[config.mk]
export PLATFORM = ihp-sg13g2
export DESIGN_NAME = product_accumulator_flat
export DESIGN_NICKNAME = d
export VERILOG_FILES = /design/src/rtl/product_accumulator_if.sv /design/src/rtl/product_accumulator.sv /design/src/flat_wrapper.sv
export SDC_FILE = /design/constraint.sdc
export NUM_CORES = 1
export LEC_CHECK = 0
export ABC_CLOCK_PERIOD_IN_PS = 1550
export BUFFER_PORTS_ARGS = -buffer_cell sg13g2_buf_1
export CORE_MARGIN = 22
export CORE_UTILIZATION = 30
export CTS_BUF_LIST = sg13g2_buf_8 sg13g2_buf_16
export CTS_CLUSTER_SIZE = 7
export DETAILED_ROUTE_END_ITERATION = 12
export GPL_TIMING_DRIVEN = 0
export PLACE_DENSITY = 0.56
export SYNTH_ARGS = -nofsm -noshare
export SYNTH_HDL_FRONTEND = slang
export SYNTH_SLANG_ARGS = --single-unit
[constraint.sdc]
create_clock -name clk -period 1.55 [get_ports clk]
set_input_delay 0.155 -clock clk [delete_from_list [all_inputs] [get_ports clk]]
set_output_delay 0.155 -clock clk [all_outputs]
set_load 0.02 [all_outputs]
[src/rtl/product_accumulator_if.sv]
// Handshake bundle between a product source, the accumulator and the sum consumer.
// Parameters must match the product_accumulator instance it is connected to.
interface product_accumulator_if #(
  parameter int PW = 8,
  parameter int AW = 12,
  parameter int CW = 4
);
  logic          start;
  logic [CW-1:0] len;
  logic [PW-1:0] p_in;
  logic          p_valid;
  logic          p_ready;
  logic [AW-1:0] sum_out;
  logic          sum_valid;
  logic          sum_ready;
  logic          busy;
  logic          ovf;

  modport master (
    output start, len, p_in, p_valid, sum_ready,
    input  p_ready, sum_out, sum_valid, busy, ovf
  );

  modport slave (
    input  start, len, p_in, p_valid, sum_ready,
    output p_ready, sum_out, sum_valid, busy, ovf
  );
endinterface

[src/rtl/product_accumulator.sv]
// Sums a burst of LEN unsigned products and hands the total downstream.
// Build option: define PRODUCT_ACC_SAT_EN to clamp on overflow instead of wrapping.
module product_accumulator #(
  parameter int PW = 8,
  parameter int AW = 12,
  parameter int CW = 4
) (
  input  logic                 clk,
  input  logic                 rst,
  product_accumulator_if.slave bus
);
  typedef enum logic [1:0] {IDLE, ACCUM, DONE} state_t;

  state_t        state, nxt;
  logic [AW-1:0] acc;
  logic [AW-1:0] acc_nxt;
  logic [CW-1:0] cnt;
  logic          ovf_r;
  logic          xfer;
  logic [AW:0]   sum_ext;

  assign xfer    = (state == ACCUM) && bus.p_valid;
  // One spare bit catches the carry-out that drives ovf.
  assign sum_ext = {1'b0, acc} + {{(AW+1-PW){1'b0}}, bus.p_in};

`ifdef PRODUCT_ACC_SAT_EN
  assign acc_nxt = sum_ext[AW] ? {AW{1'b1}} : sum_ext[AW-1:0];
`else
  assign acc_nxt = sum_ext[AW-1:0];
`endif

  always_ff @(posedge clk or posedge rst) begin
    if (rst) state <= IDLE;
    else     state <= nxt;
  end

  always_comb begin
    nxt = state;
    case (state)
      IDLE:    if (bus.start) nxt = (bus.len != '0) ? ACCUM : DONE;
      ACCUM:   if (xfer && cnt == CW'(1)) nxt = DONE;
      DONE:    if (bus.sum_ready) nxt = IDLE;
      default: nxt = IDLE;
    endcase
  end

  always_comb begin
    bus.p_ready   = (state == ACCUM);
    bus.sum_valid = (state == DONE);
    bus.busy      = (state != IDLE);
    bus.sum_out   = acc;
    bus.ovf       = ovf_r;
  end

  // acc only moves on a start or a transfer, so it is frozen while DONE waits.
  always_ff @(posedge clk or posedge rst) begin
    if (rst) begin
      acc   <= '0;
      cnt   <= '0;
      ovf_r <= 1'b0;
    end else if (state == IDLE && bus.start) begin
      acc   <= '0;
      cnt   <= bus.len;
      ovf_r <= 1'b0;
    end else if (xfer) begin
      acc   <= acc_nxt;
      cnt   <= cnt - CW'(1);
      ovf_r <= ovf_r | sum_ext[AW];
    end
  end
endmodule

[src/flat_wrapper.sv]
// flat-port wrapper written by rule: the top's interface ports become plain ports
module product_accumulator_flat 
#(
  parameter int PW = 8,
  parameter int AW = 12,
  parameter int CW = 4
)
  (clk, rst, bus_start, bus_len, bus_p_in, bus_p_valid, bus_sum_ready, bus_p_ready, bus_sum_out, bus_sum_valid, bus_busy, bus_ovf);
  product_accumulator_if #(.PW(PW), .AW(AW), .CW(CW)) bus_i ();
  input  logic clk;
  input  logic rst;
  input wire logic [$bits(bus_i.start)-1:0] bus_start;
  input wire logic [$bits(bus_i.len)-1:0] bus_len;
  input wire logic [$bits(bus_i.p_in)-1:0] bus_p_in;
  input wire logic [$bits(bus_i.p_valid)-1:0] bus_p_valid;
  input wire logic [$bits(bus_i.sum_ready)-1:0] bus_sum_ready;
  output wire logic [$bits(bus_i.p_ready)-1:0] bus_p_ready;
  output wire logic [$bits(bus_i.sum_out)-1:0] bus_sum_out;
  output wire logic [$bits(bus_i.sum_valid)-1:0] bus_sum_valid;
  output wire logic [$bits(bus_i.busy)-1:0] bus_busy;
  output wire logic [$bits(bus_i.ovf)-1:0] bus_ovf;
  assign bus_i.start = bus_start;
  assign bus_i.len = bus_len;
  assign bus_i.p_in = bus_p_in;
  assign bus_i.p_valid = bus_p_valid;
  assign bus_i.sum_ready = bus_sum_ready;
  assign bus_p_ready = bus_i.p_ready;
  assign bus_sum_out = bus_i.sum_out;
  assign bus_sum_valid = bus_i.sum_valid;
  assign bus_busy = bus_i.busy;
  assign bus_ovf = bus_i.ovf;
  product_accumulator #(.PW(PW), .AW(AW), .CW(CW)) u_core (.clk(clk), .rst(rst), .bus(bus_i));
endmodule
[ihp-sg13g2_excerpts/config.mk]
# Some lines of ihp-sg13g2/config.mk
# A value set with ?= is a default, which the design's own settings replace.
export DONT_USE_CELLS += \
sg13g2_lgcp_1 \
sg13g2_sighold \
sg13g2_slgcp_1 \
sg13g2_dfrbp_2
export IO_PLACER_V ?= Metal2
export IO_PLACER_H ?= Metal3
export CORE_MARGIN ?= 17.5
export PLACE_DENSITY ?= 0.65
export MIN_ROUTING_LAYER    ?= Metal2
export MAX_ROUTING_LAYER    ?= Metal5
[ihp-sg13g2_excerpts/tech.lef]
# Some lines of ihp-sg13g2/lef/sg13g2_tech.lef
LAYER Metal1
  TYPE ROUTING ;
  DIRECTION HORIZONTAL ;
  PITCH 0.42 ;
  WIDTH 0.16 ;
END Metal1
LAYER Metal2
  TYPE ROUTING ;
  DIRECTION VERTICAL ;
  PITCH 0.48 ;
  WIDTH 0.20 ;
END Metal2
LAYER Metal3
  TYPE ROUTING ;
  DIRECTION HORIZONTAL ;
  PITCH 0.42 ;
  WIDTH 0.20 ;
END Metal3
LAYER Metal4
  TYPE ROUTING ;
  DIRECTION VERTICAL ;
  PITCH 0.48 ;
  WIDTH 0.20 ;
END Metal4
LAYER Metal5
  TYPE ROUTING ;
  DIRECTION HORIZONTAL ;
  PITCH 0.42 ;
  WIDTH 0.20 ;
END Metal5
# Some lines of ihp-sg13g2/lef/sg13g2_stdcell.lef
SITE CoreSite
  CLASS CORE ;
  SIZE 0.48 BY 3.78 ;
END CoreSite
[ihp-sg13g2_excerpts/setRC.tcl]
# Some lines of ihp-sg13g2/setRC.tcl
# Resistance in kohm and capacitance in pF, per um of wire. Final timing uses extracted values instead.
set_layer_rc -layer Metal2 -resistance 2.53519E-03 -capacitance 1.69121E-04
set_layer_rc -layer Metal3 -resistance 1.54329E-03 -capacitance 1.82832E-04
set_layer_rc -layer Metal4 -resistance 6.31424E-04 -capacitance 1.66454E-04
set_layer_rc -layer Metal5 -resistance 6.84051E-04 -capacitance 8.57431E-05
set_wire_rc -signal -resistance 2.07259E-03 -capacitance 1.73072E-04
set_wire_rc -clock -resistance 2.48603E-03 -capacitance 1.44812E-04
[ihp-sg13g2_excerpts/cells.lib]
/* An excerpt, not the whole library; the values are those that the flow read. Cells: for some kinds
   of gate, the type with the most total area after synthesis (run 1). Some cells of the worst setup
   path after layout (run 1) are included. Some of that path's arcs have their delay table, with
   only the index points near the path's slews and loads. Where several tables fit an arc's edges,
   the slowest sets its delay; tables that set no delay on this path are left out. The other tables
   are samples, cut to their first index points. Other cells, attributes and tables are omitted. */
/* ihp-sg13g2/lib/sg13g2_stdcell_typ_1p20V_25C.lib */
library (sg13g2_stdcell_typ_1p20V_25C) {
  delay_model : table_lookup;
  capacitive_load_unit (1,pf);
  leakage_power_unit : "1pW";
  time_unit : "1ns";
  voltage_unit : "1V";
  nom_temperature : 25;
  nom_voltage : 1.2;
  operating_conditions (sg13g2_stdcell_typ_1p20V_25C) {
    process : 1;
    temperature : 25;
    voltage : 1.2;
  }
  power_lut_template (POWER_7x7ds1) {
    variable_1 : input_transition_time;
    variable_2 : total_output_net_capacitance;
  }
  lu_table_template (TIMING_DELAY_7x7ds1) {
    variable_1 : input_net_transition;
    variable_2 : total_output_net_capacitance;
  }
  power_lut_template (passive_POWER_7x1ds1) {
    variable_1 : input_transition_time;
  }
  cell (sg13g2_a21oi_1) {
    area : 9.072;
    cell_leakage_power : 114.477;
    pin (Y) {
      direction : "output";
      function : "!((A1*A2)+B1)";
      max_capacitance : 0.3;
    }
    pin (A1) {
      direction : "input";
      capacitance : 0.00301392;
    }
    pin (A2) {
      direction : "input";
      capacitance : 0.00304949;
    }
    pin (B1) {
      direction : "input";
      capacitance : 0.00287829;
    }
  }
  cell (sg13g2_a221oi_1) {
    area : 14.5152;
    pin (Y) {
      direction : "output";
      function : "!((A1*A2)+(B1*B2)+C1)";
      max_capacitance : 0.3;
      timing () {
        related_pin : "B2";
        timing_sense : negative_unate;
        timing_type : combinational;
        when : "(A1 * !A2 * B1 * !C1)";
        cell_rise (TIMING_DELAY_7x7ds1) {
          index_1 ("0.0186, 0.0966");
          index_2 ("0.001, 0.0234");
          values ( \
            "0.107336, 0.3069", \
            "0.136267, 0.33759" \
          );
        }
      }
    }
    pin (A1) {
      direction : "input";
      capacitance : 0.00296655;
    }
    pin (A2) {
      direction : "input";
      capacitance : 0.00300247;
    }
    pin (B1) {
      direction : "input";
      capacitance : 0.00292453;
    }
    pin (B2) {
      direction : "input";
      capacitance : 0.00302059;
    }
    pin (C1) {
      direction : "input";
      capacitance : 0.0028559;
    }
  }
  cell (sg13g2_and2_1) {
    area : 9.072;
    pin (X) {
      direction : "output";
      function : "(A*B)";
      max_capacitance : 0.3;
      timing () {
        related_pin : "B";
        timing_sense : positive_unate;
        timing_type : combinational;
        cell_rise (TIMING_DELAY_7x7ds1) {
          index_1 ("0.0186, 0.0966, 0.174, 0.3294");
          index_2 ("0.001, 0.0234, 0.039");
          values ( \
            "0.0708644, 0.139707, 0.183297", \
            "0.101782, 0.171414, 0.21506", \
            "0.12286, 0.19369, 0.237393", \
            "0.153264, 0.226618, 0.270243" \
          );
        }
      }
    }
    pin (A) {
      direction : "input";
      capacitance : 0.00254256;
    }
    pin (B) {
      direction : "input";
      capacitance : 0.00253612;
    }
  }
  cell (sg13g2_buf_4) {
    area : 14.5152;
    pin (X) {
      direction : "output";
      function : "A";
      max_capacitance : 1.2;
      timing () {
        related_pin : "A";
        timing_sense : positive_unate;
        timing_type : combinational;
        cell_fall (TIMING_DELAY_7x7ds1) {
          index_1 ("0.0186, 0.0966");
          index_2 ("0.001, 0.0936, 0.156");
          values ( \
            "0.0624446, 0.126646, 0.162059", \
            "0.0998451, 0.165055, 0.200625" \
          );
        }
      }
    }
    pin (A) {
      direction : "input";
      capacitance : 0.00370215;
    }
  }
  cell (sg13g2_dfrbpq_1) {
    area : 48.9888;
    cell_leakage_power : 510.516;
    pin (Q) {
      direction : "output";
      function : "IQ";
      max_capacitance : 0.3;
      timing () {
        related_pin : "CLK";
        timing_sense : non_unate;
        timing_type : rising_edge;
        cell_rise (TIMING_DELAY_7x7ds1) {
          index_1 ("0.0186, 0.0966, 0.174");
          index_2 ("0.001, 0.0234, 0.039");
          values ( \
            "0.156312, 0.221556, 0.264872", \
            "0.193883, 0.259702, 0.303134", \
            "0.219552, 0.28525, 0.328671" \
          );
        }
      }
    }
    pin (CLK) {
      direction : "input";
      capacitance : 0.00276968;
      internal_power () {
        rise_power (passive_POWER_7x1ds1) {
          index_1 ("0.0186, 0.0966, 0.174");
          values ( \
            "0.0110468, 0.0106605, 0.0106869" \
          );
        }
      }
    }
    pin (D) {
      direction : "input";
      capacitance : 0.00141962;
    }
    pin (RESET_B) {
      direction : "input";
      capacitance : 0.00508666;
    }
    ff (IQ,IQN) {
      clear : "RESET_B'";
      clocked_on : "CLK";
      next_state : "D";
    }
  }
  cell (sg13g2_nand2_1) {
    area : 7.2576;
    cell_leakage_power : 81.2456;
    pin (Y) {
      direction : "output";
      function : "!(A*B)";
      max_capacitance : 0.3;
    }
    pin (A) {
      direction : "input";
      capacitance : 0.00288593;
    }
    pin (B) {
      direction : "input";
      capacitance : 0.00297812;
    }
  }
  cell (sg13g2_nand3_1) {
    area : 9.072;
    pin (Y) {
      direction : "output";
      function : "!(A*B*C)";
      max_capacitance : 0.3;
      timing () {
        related_pin : "C";
        timing_sense : negative_unate;
        timing_type : combinational;
        cell_fall (TIMING_DELAY_7x7ds1) {
          index_1 ("0.0186, 0.0966");
          index_2 ("0.001, 0.0234");
          values ( \
            "0.0571511, 0.192513", \
            "0.0828929, 0.223763" \
          );
        }
      }
    }
    pin (A) {
      direction : "input";
      capacitance : 0.00287977;
    }
    pin (B) {
      direction : "input";
      capacitance : 0.00300949;
    }
    pin (C) {
      direction : "input";
      capacitance : 0.00297917;
    }
  }
  cell (sg13g2_nor2_1) {
    area : 7.2576;
    cell_leakage_power : 82.9235;
    pin (Y) {
      direction : "output";
      function : "!(A+B)";
      max_capacitance : 0.3;
    }
    pin (A) {
      direction : "input";
      capacitance : 0.00304068;
    }
    pin (B) {
      direction : "input";
      capacitance : 0.00291906;
    }
  }
  cell (sg13g2_o21ai_1) {
    area : 9.072;
    cell_leakage_power : 126.64;
    pin (Y) {
      direction : "output";
      function : "!((A1+A2)*B1)";
      max_capacitance : 0.3;
      timing () {
        related_pin : "A1";
        timing_sense : negative_unate;
        timing_type : combinational;
        cell_rise (TIMING_DELAY_7x7ds1) {
          index_1 ("0.0186, 0.0966");
          index_2 ("0.001, 0.0234, 0.039");
          values ( \
            "0.0668415, 0.223627, 0.330984", \
            "0.0953483, 0.256032, 0.363672" \
          );
        }
      }
      internal_power () {
        related_pin : "B1";
        rise_power (POWER_7x7ds1) {
          index_1 ("0.0186, 0.0966, 0.174");
          index_2 ("0.001, 0.0234");
          values ( \
            "0.00172614, 0.00224959", \
            "0.00156982, 0.00200902", \
            "0.00172095, 0.00186158" \
          );
        }
      }
    }
    pin (A1) {
      direction : "input";
      capacitance : 0.00337155;
    }
    pin (A2) {
      direction : "input";
      capacitance : 0.0033406;
    }
    pin (B1) {
      direction : "input";
      capacitance : 0.00320963;
    }
  }
  cell (sg13g2_xor2_1) {
    area : 14.5152;
    pin (X) {
      direction : "output";
      function : "(A^B)";
      max_capacitance : 0.3;
      timing () {
        related_pin : "B";
        timing_sense : positive_unate;
        timing_type : combinational;
        when : "!A";
        cell_rise (TIMING_DELAY_7x7ds1) {
          index_1 ("0.0966, 0.174, 0.3294");
          index_2 ("0.001, 0.0234");
          values ( \
            "0.106176, 0.236836", \
            "0.127468, 0.258204", \
            "0.158904, 0.289961" \
          );
        }
      }
    }
    pin (A) {
      direction : "input";
      capacitance : 0.00574527;
    }
    pin (B) {
      direction : "input";
      capacitance : 0.00513561;
    }
  }
}
# Use of the excerpt's cells after synthesis (run 1)
# lib_cell count total_area_um2
set synth_cell_usage {}
lappend synth_cell_usage {dfrbpq_1 19 930.8}
lappend synth_cell_usage {o21ai_1 25 226.8}
lappend synth_cell_usage {nand2_1 21 152.4}
lappend synth_cell_usage {nor2_1 15 108.9}
lappend synth_cell_usage {a21oi_1 10 90.7}
lappend synth_cell_usage {nand3_1 10 90.7}
lappend synth_cell_usage {and2_1 8 72.6}
lappend synth_cell_usage {xor2_1 5 72.6}
lappend synth_cell_usage {a221oi_1 2 29.0}
lappend synth_cell_usage {buf_4 1 14.5}
lappend synth_cell_usage {{types not in the excerpt (13)} 38 384.7}
lappend synth_cell_usage {{all cells} 154 2173.7}

# Cell delays on the worst setup path of the routed design (run 1)
# Extracted parasitics: loads include the wires, and delays are computed at the effective capacitance, not at the whole load.
dict set report layout_path_start {
  kind {register to register}
  launch_clock_arrival_ns 0.1421
}
# lib_cell arc edges wire_delay_in_ns in_slew_ns output_load_pF cell_delay_ns out_arrival_ns
set layout_path_arcs {}
lappend layout_path_arcs {dfrbpq_1 {CLK -> Q} {rise -> rise} 0.0000 0.0260 0.0219 0.2206 0.3627}
lappend layout_path_arcs {nand3_1 {C -> Y} {rise -> fall} 0.0002 0.0958 0.0076 0.1238 0.4867}
lappend layout_path_arcs {a221oi_1 {B2 -> Y} {fall -> rise} 0.0001 0.0891 0.0111 0.2238 0.7105}
lappend layout_path_arcs {o21ai_1 {A2 -> Y} {rise -> fall} 0.0001 0.2001 0.0049 0.1003 0.8110}
lappend layout_path_arcs {buf_4 {A -> X} {fall -> fall} 0.0000 0.0595 0.0243 0.0982 0.9092}
lappend layout_path_arcs {o21ai_1 {A1 -> Y} {fall -> rise} 0.0004 0.0334 0.0068 0.1129 1.0226}
lappend layout_path_arcs {xor2_1 {B -> X} {rise -> rise} 0.0001 0.1040 0.0082 0.1505 1.1731}
lappend layout_path_arcs {and2_1 {B -> X} {rise -> rise} 0.0001 0.0975 0.0034 0.1096 1.2828}
lappend layout_path_arcs {mux2_1 {A0 -> X} {rise -> rise} 0.0000 0.0332 0.0016 0.0864 1.3691}
dict set report layout_capture {
  arrival_ns 1.3691
  t_required_ns 1.5778
  path_slack_ns 0.2086
}

==> results.cfg, run 1 <==
[timing]
worstMarginPinSlew_ns = 0.241
finalSetupTns_ns = 0
min_period_ns = 1.34
rsz0062_at_grt = false
fanout_violations = 0
slew_headroom_pct = 90.4
skew_ns = 0.00319
post-route-period-util_pct = 86.5
hold_viol_final = 0
slew_viol_final = 0
finalSetupViolCount = 0
max_freq_mhz = 746

[die]
core_region_area_sq_um = 7070
die_h_um = 129
die_x_um = 129
start_util_pct = 30.8
dieArea_sq_um = 16700
ioPinCount = 33
fp-row-count = 22
nWellTaps = 0

[synthesis]
ys_warn_count = 1
ys_ff_latch = 19
synth_cell_types = 23
synth_ff_type = dfrbpq_1
synth_top_area_cell = dfrbpq_1
syn_nets = 171
syn_area_sq_um = 2170
synthTopCellsByArea = dfrbpq_1 43%, o21ai_1 10%, nand2_1 7.0%
syn_inst = 154
synth_top_area_share_pct = 42.8
syn_area_per_cell_sq_um = 14.1
synth_seq_area_share_pct = 42.8

[finish]
design_area_sq_um = 2590
instances_no_fill = 200
diodes = 0
syn_to_final_growth_pct = 19.4
final_cell_mix = 41 x buf_1, 25 x o21ai_1, 21 x nand2_1, 19 x dfrbpq_1, 15 x nor2_1
final_common_cell = buf_1
nets = 218
drive_gt1_share_pct = 4.50
fillers = 472

[pwr]
pwr-share-seq_pct = 48.9
p_sw_mw = 0.671
pwr-share-clk_pct = 17.9
internal_power_mw = 1.42
switching_share_pct = 32.0
p_leak_nw = 288
pwr-share-comb_pct = 33.2
irDropWorstVdd_mv = 5.93
p_per_area_nw_per_um2 = 808

[clock_network]
root_buffer = buf_8
cts_resized = 0
cts_tree = built
clk_pin_slew_ns = 0.03
clockBufferDepth = 2
cts_hold_buf = 0
clkLatencyLatePin_ns = 0.14
clock-sinks = 19
cts_inserted_buffers = 5
h-tree-depth = 2

[worst_setup_path]
r2r_start = u_core.bus.sum_out[0]
cpMaxStageDelayCell = dfrbpq_1
rrSetupSlack_ns = 0.21
cpPeakStageDelay_ns = 0.22
reg2reg_depth = 8
crit_chain = nand3_1, a221oi_1, o21ai_1, buf_4, o21ai_1, xor2_1, and2_1, mux2_1
reg2reg_to = u_core.bus.sum_out[5]
crit_path_max_fanout = 5
worstSetupPathType = register to register
crit_start = u_core.bus.sum_out[0]
cp.arrival_ns = 1.37
startpoint_type = register
cp_data_required_time_ns = 1.58
cp-end-kind = register
endpoint = u_core.bus.sum_out[5]
critPathMostFrequentCell = o21ai_1

[detailed_routing]
metal2Wirelength_um = 2240
drc = 0
top_layer_used = Metal4
postRouteAntennaNets = 0
vias_per_cell = 5.69
post_drt_wl_per_cell_um = 22.6
drtPass1Iterations = 3
wirelength_um = 4520
route.metal4.wl_um = 19
routed-wl-metal3_um = 2260
vias = 1138
drt-initial-drc-count = 20

[run_status]
status = finished clean

[global_routing]
grt.overflow.total = 0
track_usage_pct = 4.08
antenna_found_initial = 0
grt_pass1_wl_um = 7290
grt_max_degree = 9
grt_pass1_vias = 1233

[placed_design]
place_area_sq_um = 2450
dp.cells = 192
dp_hpwl_um = 3570
gp_congestion = 0.518
portBuffers = 32

[job]
drv_cap = 0

[hold_path]
hold_path_class = input pin to register
layout make-up:
cell class                      count  area, sq um  share of cell area (%)
Multi-Input combinational cell    123         1160                    44.9
Inverter                            9         49.0                    1.89
Clock inverter                      1         5.44                   0.210
Sequential cell                    19          931                    35.9
Buffer                              3         29.0                    1.12
Clock buffer                        5          118                    4.55
Timing Repair Buffer               40          298                    11.5
Yosys cell counts (all sizes together) (3+ instances only):
| library cell | count |
|---|---|
| nand3 | 10 |
| nor2 | 15 |
| nand4 | 3 |
| buf | 3 |
| dfrbpq | 19 |
| and2 | 8 |
| o21ai | 25 |
| nor2b | 3 |
| xor2 | 5 |
| a21oi | 10 |
| nor3 | 4 |
| inv | 9 |
| nand2 | 22 |
| xnor2 | 5 |
| a21o | 5 |
stage by stage:
step	worst slack, ns	util [%]	hold slack [ns]	total power, mW
6_report	0.209	36.7	0.184	2.10
5_1_grt	0.0479	36.7	0.191	2.24
4_1_cts	0.0995	36.4	0.182	2.11
3_5_place_dp	0.0793	34.7	0.279	1.72
3_3_place_gp	0.103	34.1	0.275	1.70
2_1_floorplan	0.231	-	0.251	1.50
cells by family (layout without fill, tap and decap cells):
kind of cell	Yosys count	in the layout	synth area share (%)
simple gates	69	69	26.4
flops	19	19	42.8
compound gates	42	42	18.9
mux	2	2	1.67
buf+inv	12	58	3.59
xor+xnor	10	10	6.68
worst max-delay path: cells and delay by family, from the launching register on:
| kind | cells | cell delay [ns] |
|---|---|---|
| multiplexers | 1 | 0.09 |
| flip-flops | 1 | 0.22 |
| XOR/XNOR | 1 | 0.15 |
| AO/OA/AOI/OAI | 3 | 0.43 |
| buffers and inverters | 1 | 0.10 |
| AND/OR/NAND/NOR | 2 | 0.23 |
metal layers:
layer,track usage [%],vias up
Metal5,0,-
Metal4,0,0
Metal3,7.25,4
Metal2,9.29,497
Metal1,-,637
repair_timing:
| action | CTS | global route |
|---|---|---|
| setup endpoints to repair | 0 | 5 |
| setup buffers | 0 | 2 |
| endpoints found under the hold margin | 0 | 0 |
power groups by stage:
stage | clock network [mW] | logic, mW | registers, mW
after floorplan | 0 | 0.449 | 1.05
after global placement | 0 | 0.670 | 1.03
after detailed placement | 0 | 0.693 | 1.03
after CTS | 0.383 | 0.695 | 1.03
after global routing | 0.400 | 0.791 | 1.05
final | 0.375 | 0.697 | 1.02
worst min path at each step:
stage	endpoint	slack [ns]	cells after the start	from
4_1_cts	u_core.cnt[2]	0.18	3	bus_len[2]
3_3_place_gp	u_core.bus.ovf	0.28	2	u_core.bus.ovf
5_1_grt	u_core.cnt[2]	0.19	3	bus_len[2]
6_report	u_core.cnt[2]	0.18	3	bus_len[2]
2_1_floorplan	u_core.cnt[0]	0.25	2	bus_len[0]
3_5_place_dp	u_core.bus.ovf	0.28	2	u_core.bus.ovf
registers in the layout, summed over array words and instances (netlist names):
signal / count
u_core.bus.ovf: 1
u_core.state: 2
u_core.cnt: 4
u_core.bus.sum_out: 12
(Power assumes the default switching activity.)
==> run 2: changes to the inputs <==
--- a/config.mk
+++ b/config.mk
@@ -7,9 +7,10 @@
 export LEC_CHECK = 0
 export ABC_CLOCK_PERIOD_IN_PS = 1550
 export BUFFER_PORTS_ARGS = -buffer_cell sg13g2_buf_1
-export CORE_MARGIN = 22
+export CORE_MARGIN = 35
 export CORE_UTILIZATION = 30
 export CTS_BUF_LIST = sg13g2_buf_8 sg13g2_buf_16
+export CTS_CLUSTER_DIAMETER = 80
 export CTS_CLUSTER_SIZE = 7
 export DETAILED_ROUTE_END_ITERATION = 12
 export GPL_TIMING_DRIVEN = 0
==> results.cfg, run 2 (synthesis results as in run 1) <==
[run_status]
status = finished clean

[timing]
slew_viol_final = 0
skew_ns = 0.00236
fanout_violations = 0
finalSetupViolCount = 0
worstMarginPinSlew_ns = 0.257
rsz0062_at_grt = false
hold_viol_final = 0
finalSetupTns_ns = 0
post-route-period-util_pct = 88.7
min_period_ns = 1.37
max_freq_mhz = 728
finalWorstSetupSlack_ns = 0.176
slew_headroom_pct = 89.7

[detailed_routing]
route.metal4.wl_um = 45
vias = 1128
postRouteAntennaNets = 0
vias_per_cell = 5.61
metal2Wirelength_um = 2330
drc = 0
wirelength_um = 4800
drtPass1Iterations = 4
post_drt_wl_per_cell_um = 23.9
drt-initial-drc-count = 26
routed-wl-metal3_um = 2420

[worst_setup_path]
crit_chain = nand3_1, a221oi_1, o21ai_1, buf_4, o21ai_1, xor2_1, o21ai_1, mux2_1
cp-end-kind = register
critPathMostFrequentCell = o21ai_1
worstSetupPathType = register to register
crit_path_max_fanout = 5
cp.arrival_ns = 1.40
cpMaxStageDelayCell = a221oi_1
crit_start = u_core.bus.sum_out[0]
rrSetupSlack_ns = 0.18
cp_data_required_time_ns = 1.57
r2r_start = u_core.bus.sum_out[0]
startpoint_type = register
timing.critical_path.buf_inv = 1
worst_path_dominant_cell_family = compound AO/OA/AOI/OAI gates
cpPeakStageDelay_ns = 0.24

[placed_design]
dp_slack_ns = 0.0802
dp_hpwl_um = 3990
portBuffers = 32
gp_congestion = 0.502

[global_routing]
grt_max_degree = 9
grt.overflow.total = 0
track_usage_pct = 2.77
antenna_found_initial = 0
grt_pass1_vias = 1166
grt_pass1_wl_um = 7360

[clock_network]
root_buffer = buf_8
clk_pin_slew_ns = 0.02
cts_hold_buf = 0
cts_inserted_buffers = 5
clkLatencyLatePin_ns = 0.14
cts_tree = built
h-tree-depth = 2
clockBufferDepth = 2
clock-sinks = 19

[die]
dieArea_sq_um = 24100
die_h_um = 155
die_x_um = 155
core_region_area_sq_um = 6740
fp-row-count = 21
ioPinCount = 33
start_util_pct = 32.2
nWellTaps = 0

[finish]
syn_to_final_growth_pct = 19.7
final_common_cell = buf_1
multi_input_area_sq_um = 1160
largest_register_ffs = 12
drive_gt1_share_pct = 4.48
diodes = 0
fillers = 457
nets = 219
final_cell_mix = 42 x buf_1, 25 x o21ai_1, 21 x nand2_1, 19 x dfrbpq_1, 15 x nor2_1
final-seq-area_sq_um = 931

[pwr]
p_leak_nw = 266
switching_share_pct = 31.7
irDropWorstVdd_mv = 7.69
pwr-share-clk_pct = 17.4
p_sw_mw = 0.661
internal_power_mw = 1.43
pwr-share-seq_pct = 49.0
p_per_area_nw_per_um2 = 802
pwr-share-comb_pct = 33.5

[hold_path]
hold_path_class = input pin to register
holdCritStartpoint = bus_len[2]

[job]
drv_cap = 0
## run 2: final cells by class
type / instances / share of cell area (%)
clock inverter: 1 / 0.209
sequential: 19 / 35.8
timing repair buffer: 41 / 11.7
buffer: 3 / 1.12
inverter: 9 / 1.88
clock buffer: 5 / 4.53
multi-input combinational: 123 / 44.8
## run 2: tightest hold or removal path: cells and delay by family
kind,cells,cell delay (ns)
buf+inv,1,0.06
compound gates,1,0.04
simple gates,1,0.04
## run 2: repair_timing
action                                  4_1_cts  5_1_grt
gates resized for setup                       0        0
endpoints found under the setup margin        0        6
setup buffers                                 0        3
## run 2: final timing paths
check / cells past startpoint / end
setup / recovery: 8 / u_core.bus.sum_out[5]
hold / removal: 3 / u_core.cnt[2]
setup reg to reg: 8 / u_core.bus.sum_out[5]
hold reg to reg: 2 / u_core.bus.ovf
max in group asynchronous: 4 / u_core.cnt[2]
min in group asynchronous: 3 / u_core.bus.sum_out[7]
## run 2: power groups by stage
stage	Sequential, mW	Combinational (mW)	Clock [mW]
after floorplan	1.05	0.449	0
after global placement	1.03	0.682	0
after detailed placement	1.03	0.698	0
after CTS	1.02	0.701	0.376
after global routing	1.04	0.796	0.395
final	1.02	0.700	0.364
## run 2: per-stage QoR
step           std cells  hold WS (ns)  power [mW]  utilization, %  cell area, sq um
2_1_floorplan        154         0.251        1.50               -              2170
3_3_place_gp         186         0.272        1.71            35.7              2410
3_5_place_dp         192         0.278        1.73            36.3              2450
4_1_cts              198         0.176        2.10            38.1              2570
5_1_grt              201         0.191        2.24            38.6              2600
6_report             201         0.185        2.09            38.6              2600
## run 2: routing by layer
metal   share of wire, %  up-vias  GRT usage, %
Metal2                49      483          5.80
Metal5                 0        -             0
Metal4              0.94        0             0
Metal3                50       10          5.31
Metal1                 -      635             -
==> run 3: changes to the inputs <==
--- a/config.mk
+++ b/config.mk
@@ -8,13 +8,13 @@
 export ABC_CLOCK_PERIOD_IN_PS = 1550
 export BUFFER_PORTS_ARGS = -buffer_cell sg13g2_buf_1
 export CORE_MARGIN = 35
-export CORE_UTILIZATION = 30
+export CORE_UTILIZATION = 45
 export CTS_BUF_LIST = sg13g2_buf_8 sg13g2_buf_16
 export CTS_CLUSTER_DIAMETER = 80
 export CTS_CLUSTER_SIZE = 7
 export DETAILED_ROUTE_END_ITERATION = 12
 export GPL_TIMING_DRIVEN = 0
-export PLACE_DENSITY = 0.56
+export PLACE_DENSITY = 0.75
 export SYNTH_ARGS = -nofsm -noshare
 export SYNTH_HDL_FRONTEND = slang
 export SYNTH_SLANG_ARGS = --single-unit
==> results.cfg, run 3 (synthesis results as in run 1) <==
[pwr]
report.power.total_mw = 2.11
p_per_area_nw_per_um2 = 812
irDropWorstVdd_mv = 5.32
p_leak_nw = 127

[finish]
fin_util_pct = 58.4
final_common_cell = buf_1
diodes = 0
design_area_sq_um = 2590
final_cell_mix = 41 x buf_1, 25 x o21ai_1, 21 x nand2_1, 19 x dfrbpq_1, 15 x nor2_1
largest_register_ffs = 12
drive_gt1_share_pct = 4.50
nets = 218
syn_to_final_growth_pct = 19.4

[die]
dieArea_sq_um = 19500
core_region_area_sq_um = 4440
die_h_um = 140
ioPinCount = 33
nWellTaps = 0
fp-row-count = 17
die_x_um = 140
start_util_pct = 48.9

[hold_path]
min_path_cells = 3
hold_path_class = input pin to register
holdPathEnd = u_core.cnt[2]
holdCritStartpoint = bus_len[2]

[timing]
worstMarginPinSlew_ns = 0.256
fanout_violations = 0
max_freq_mhz = 725
finalSetupViolCount = 0
hold_viol_final = 0
finalSetupTns_ns = 0
fin_hold_ws_ns = 0.183
min_period_ns = 1.38
slew_viol_final = 0
skew_ns = 0.00125
slew_headroom_pct = 89.8
post-route-period-util_pct = 89.0
rsz0062_at_grt = false

[detailed_routing]
drc = 0
post_drt_wl_per_cell_um = 25.0
vias_per_cell = 5.88
drt-initial-drc-count = 76
postRouteAntennaNets = 0
drtPass1Iterations = 4
vias = 1175
wirelength_um = 4990

[clock_network]
cts_hold_buf = 0
clock-sinks = 19
root_buffer = buf_8
cts_inserted_buffers = 5
cts_tree = built
clockBufferDepth = 2
h-tree-depth = 2
clk_pin_slew_ns = 0.03
cts_resized = 0
clkLatencyLatePin_ns = 0.14

[worst_setup_path]
reg2reg_to = u_core.bus.sum_out[5]
rrSetupSlack_ns = 0.17
cp-end-kind = register
reg2reg_depth = 8
worstSetupPathType = register to register
r2r_start = u_core.bus.sum_out[0]
crit_path_max_fanout = 5
startpoint_type = register
cp.arrival_ns = 1.40
cp_data_required_time_ns = 1.57

[global_routing]
use_metal2_pct = 9.02
grt.overflow.total = 0
grt_max_degree = 9
busiest_layer = Metal2
grt_pass1_wl_um = 7610
antenna_found_initial = 0
track_usage_pct = 3.45
grt_pass1_vias = 1195
grt_util_metal3_pct = 5.18
groute.layer.metal4.usage_pct = 0

[run_status]
status = finished clean

[placed_design]
place_area_sq_um = 2450
gp_congestion = 0.487
dp_hpwl_um = 4150
portBuffers = 32

[job]
drv_cap = 0
==> run 3: cell types whose count changed in the layout (fill, tap and decap cells not counted) <==
cell | before | now
buf_1 | 42 | 41
==> run 3: worst max path at each step <==
stage	from	end	depth (start not counted)
2_1_floorplan	u_core.bus.sum_out[0]	u_core.bus.sum_out[5]	7
3_3_place_gp	bus_p_in[0]	u_core.bus.sum_out[5]	8
3_5_place_dp	bus_p_in[0]	u_core.bus.sum_out[5]	8
4_1_cts	u_core.bus.sum_out[0]	u_core.bus.sum_out[5]	7
5_1_grt	u_core.bus.sum_out[0]	u_core.bus.sum_out[5]	8
6_report	u_core.bus.sum_out[0]	u_core.bus.sum_out[5]	8
==> run 3: area by class of cell <==
cell class | count | area, sq um
fill | 255 | 1850
multi-input combinational | 123 | 1160
sequential | 19 | 931
timing repair buffer | 40 | 298
clock buffer | 5 | 118
inverter | 9 | 49.0
buffer | 3 | 29.0
clock inverter | 1 | 5.44
==> run 3: repair_timing <==
| item | CTS | global route |
|---|---|---|
| setup endpoints to repair | 0 | 7 |
| setup buffers | 0 | 2 |
| endpoints found under the hold margin | 0 | 0 |
==> run 3: report_power, final <==
group / total (mW) / internal (mW) / switching, mW
logic: 0.717 / 0.282 / 0.435
clock network: 0.366 / 0.239 / 0.127
registers: 1.03 / 0.904 / 0.122
==> run 3: worst max-delay path, stage by stage, from the launching register on <==
cell      delay [ns]
dfrbpq_1        0.23
nand3_1         0.13
a221oi_1        0.20
o21ai_1         0.10
buf_4           0.10
o21ai_1         0.11
xor2_1          0.17
and2_1          0.13
mux2_1          0.10
==> run 3: through the flow <==
step,setup WS (ns),std cells
after global placement,0.131,186
after floorplan,0.231,154
after CTS,0.0650,198
final,0.171,200
after global routing,0.0214,200
after detailed placement,0.0687,192
==> run 3: routing by layer <==
metal	wire [um]	part of all wire, %	vias to the layer above
Metal3	1990	40	19
Metal4	86	1.7	0
Metal1	-	-	637
Metal2	2910	58	519
Metal5	0	0	-
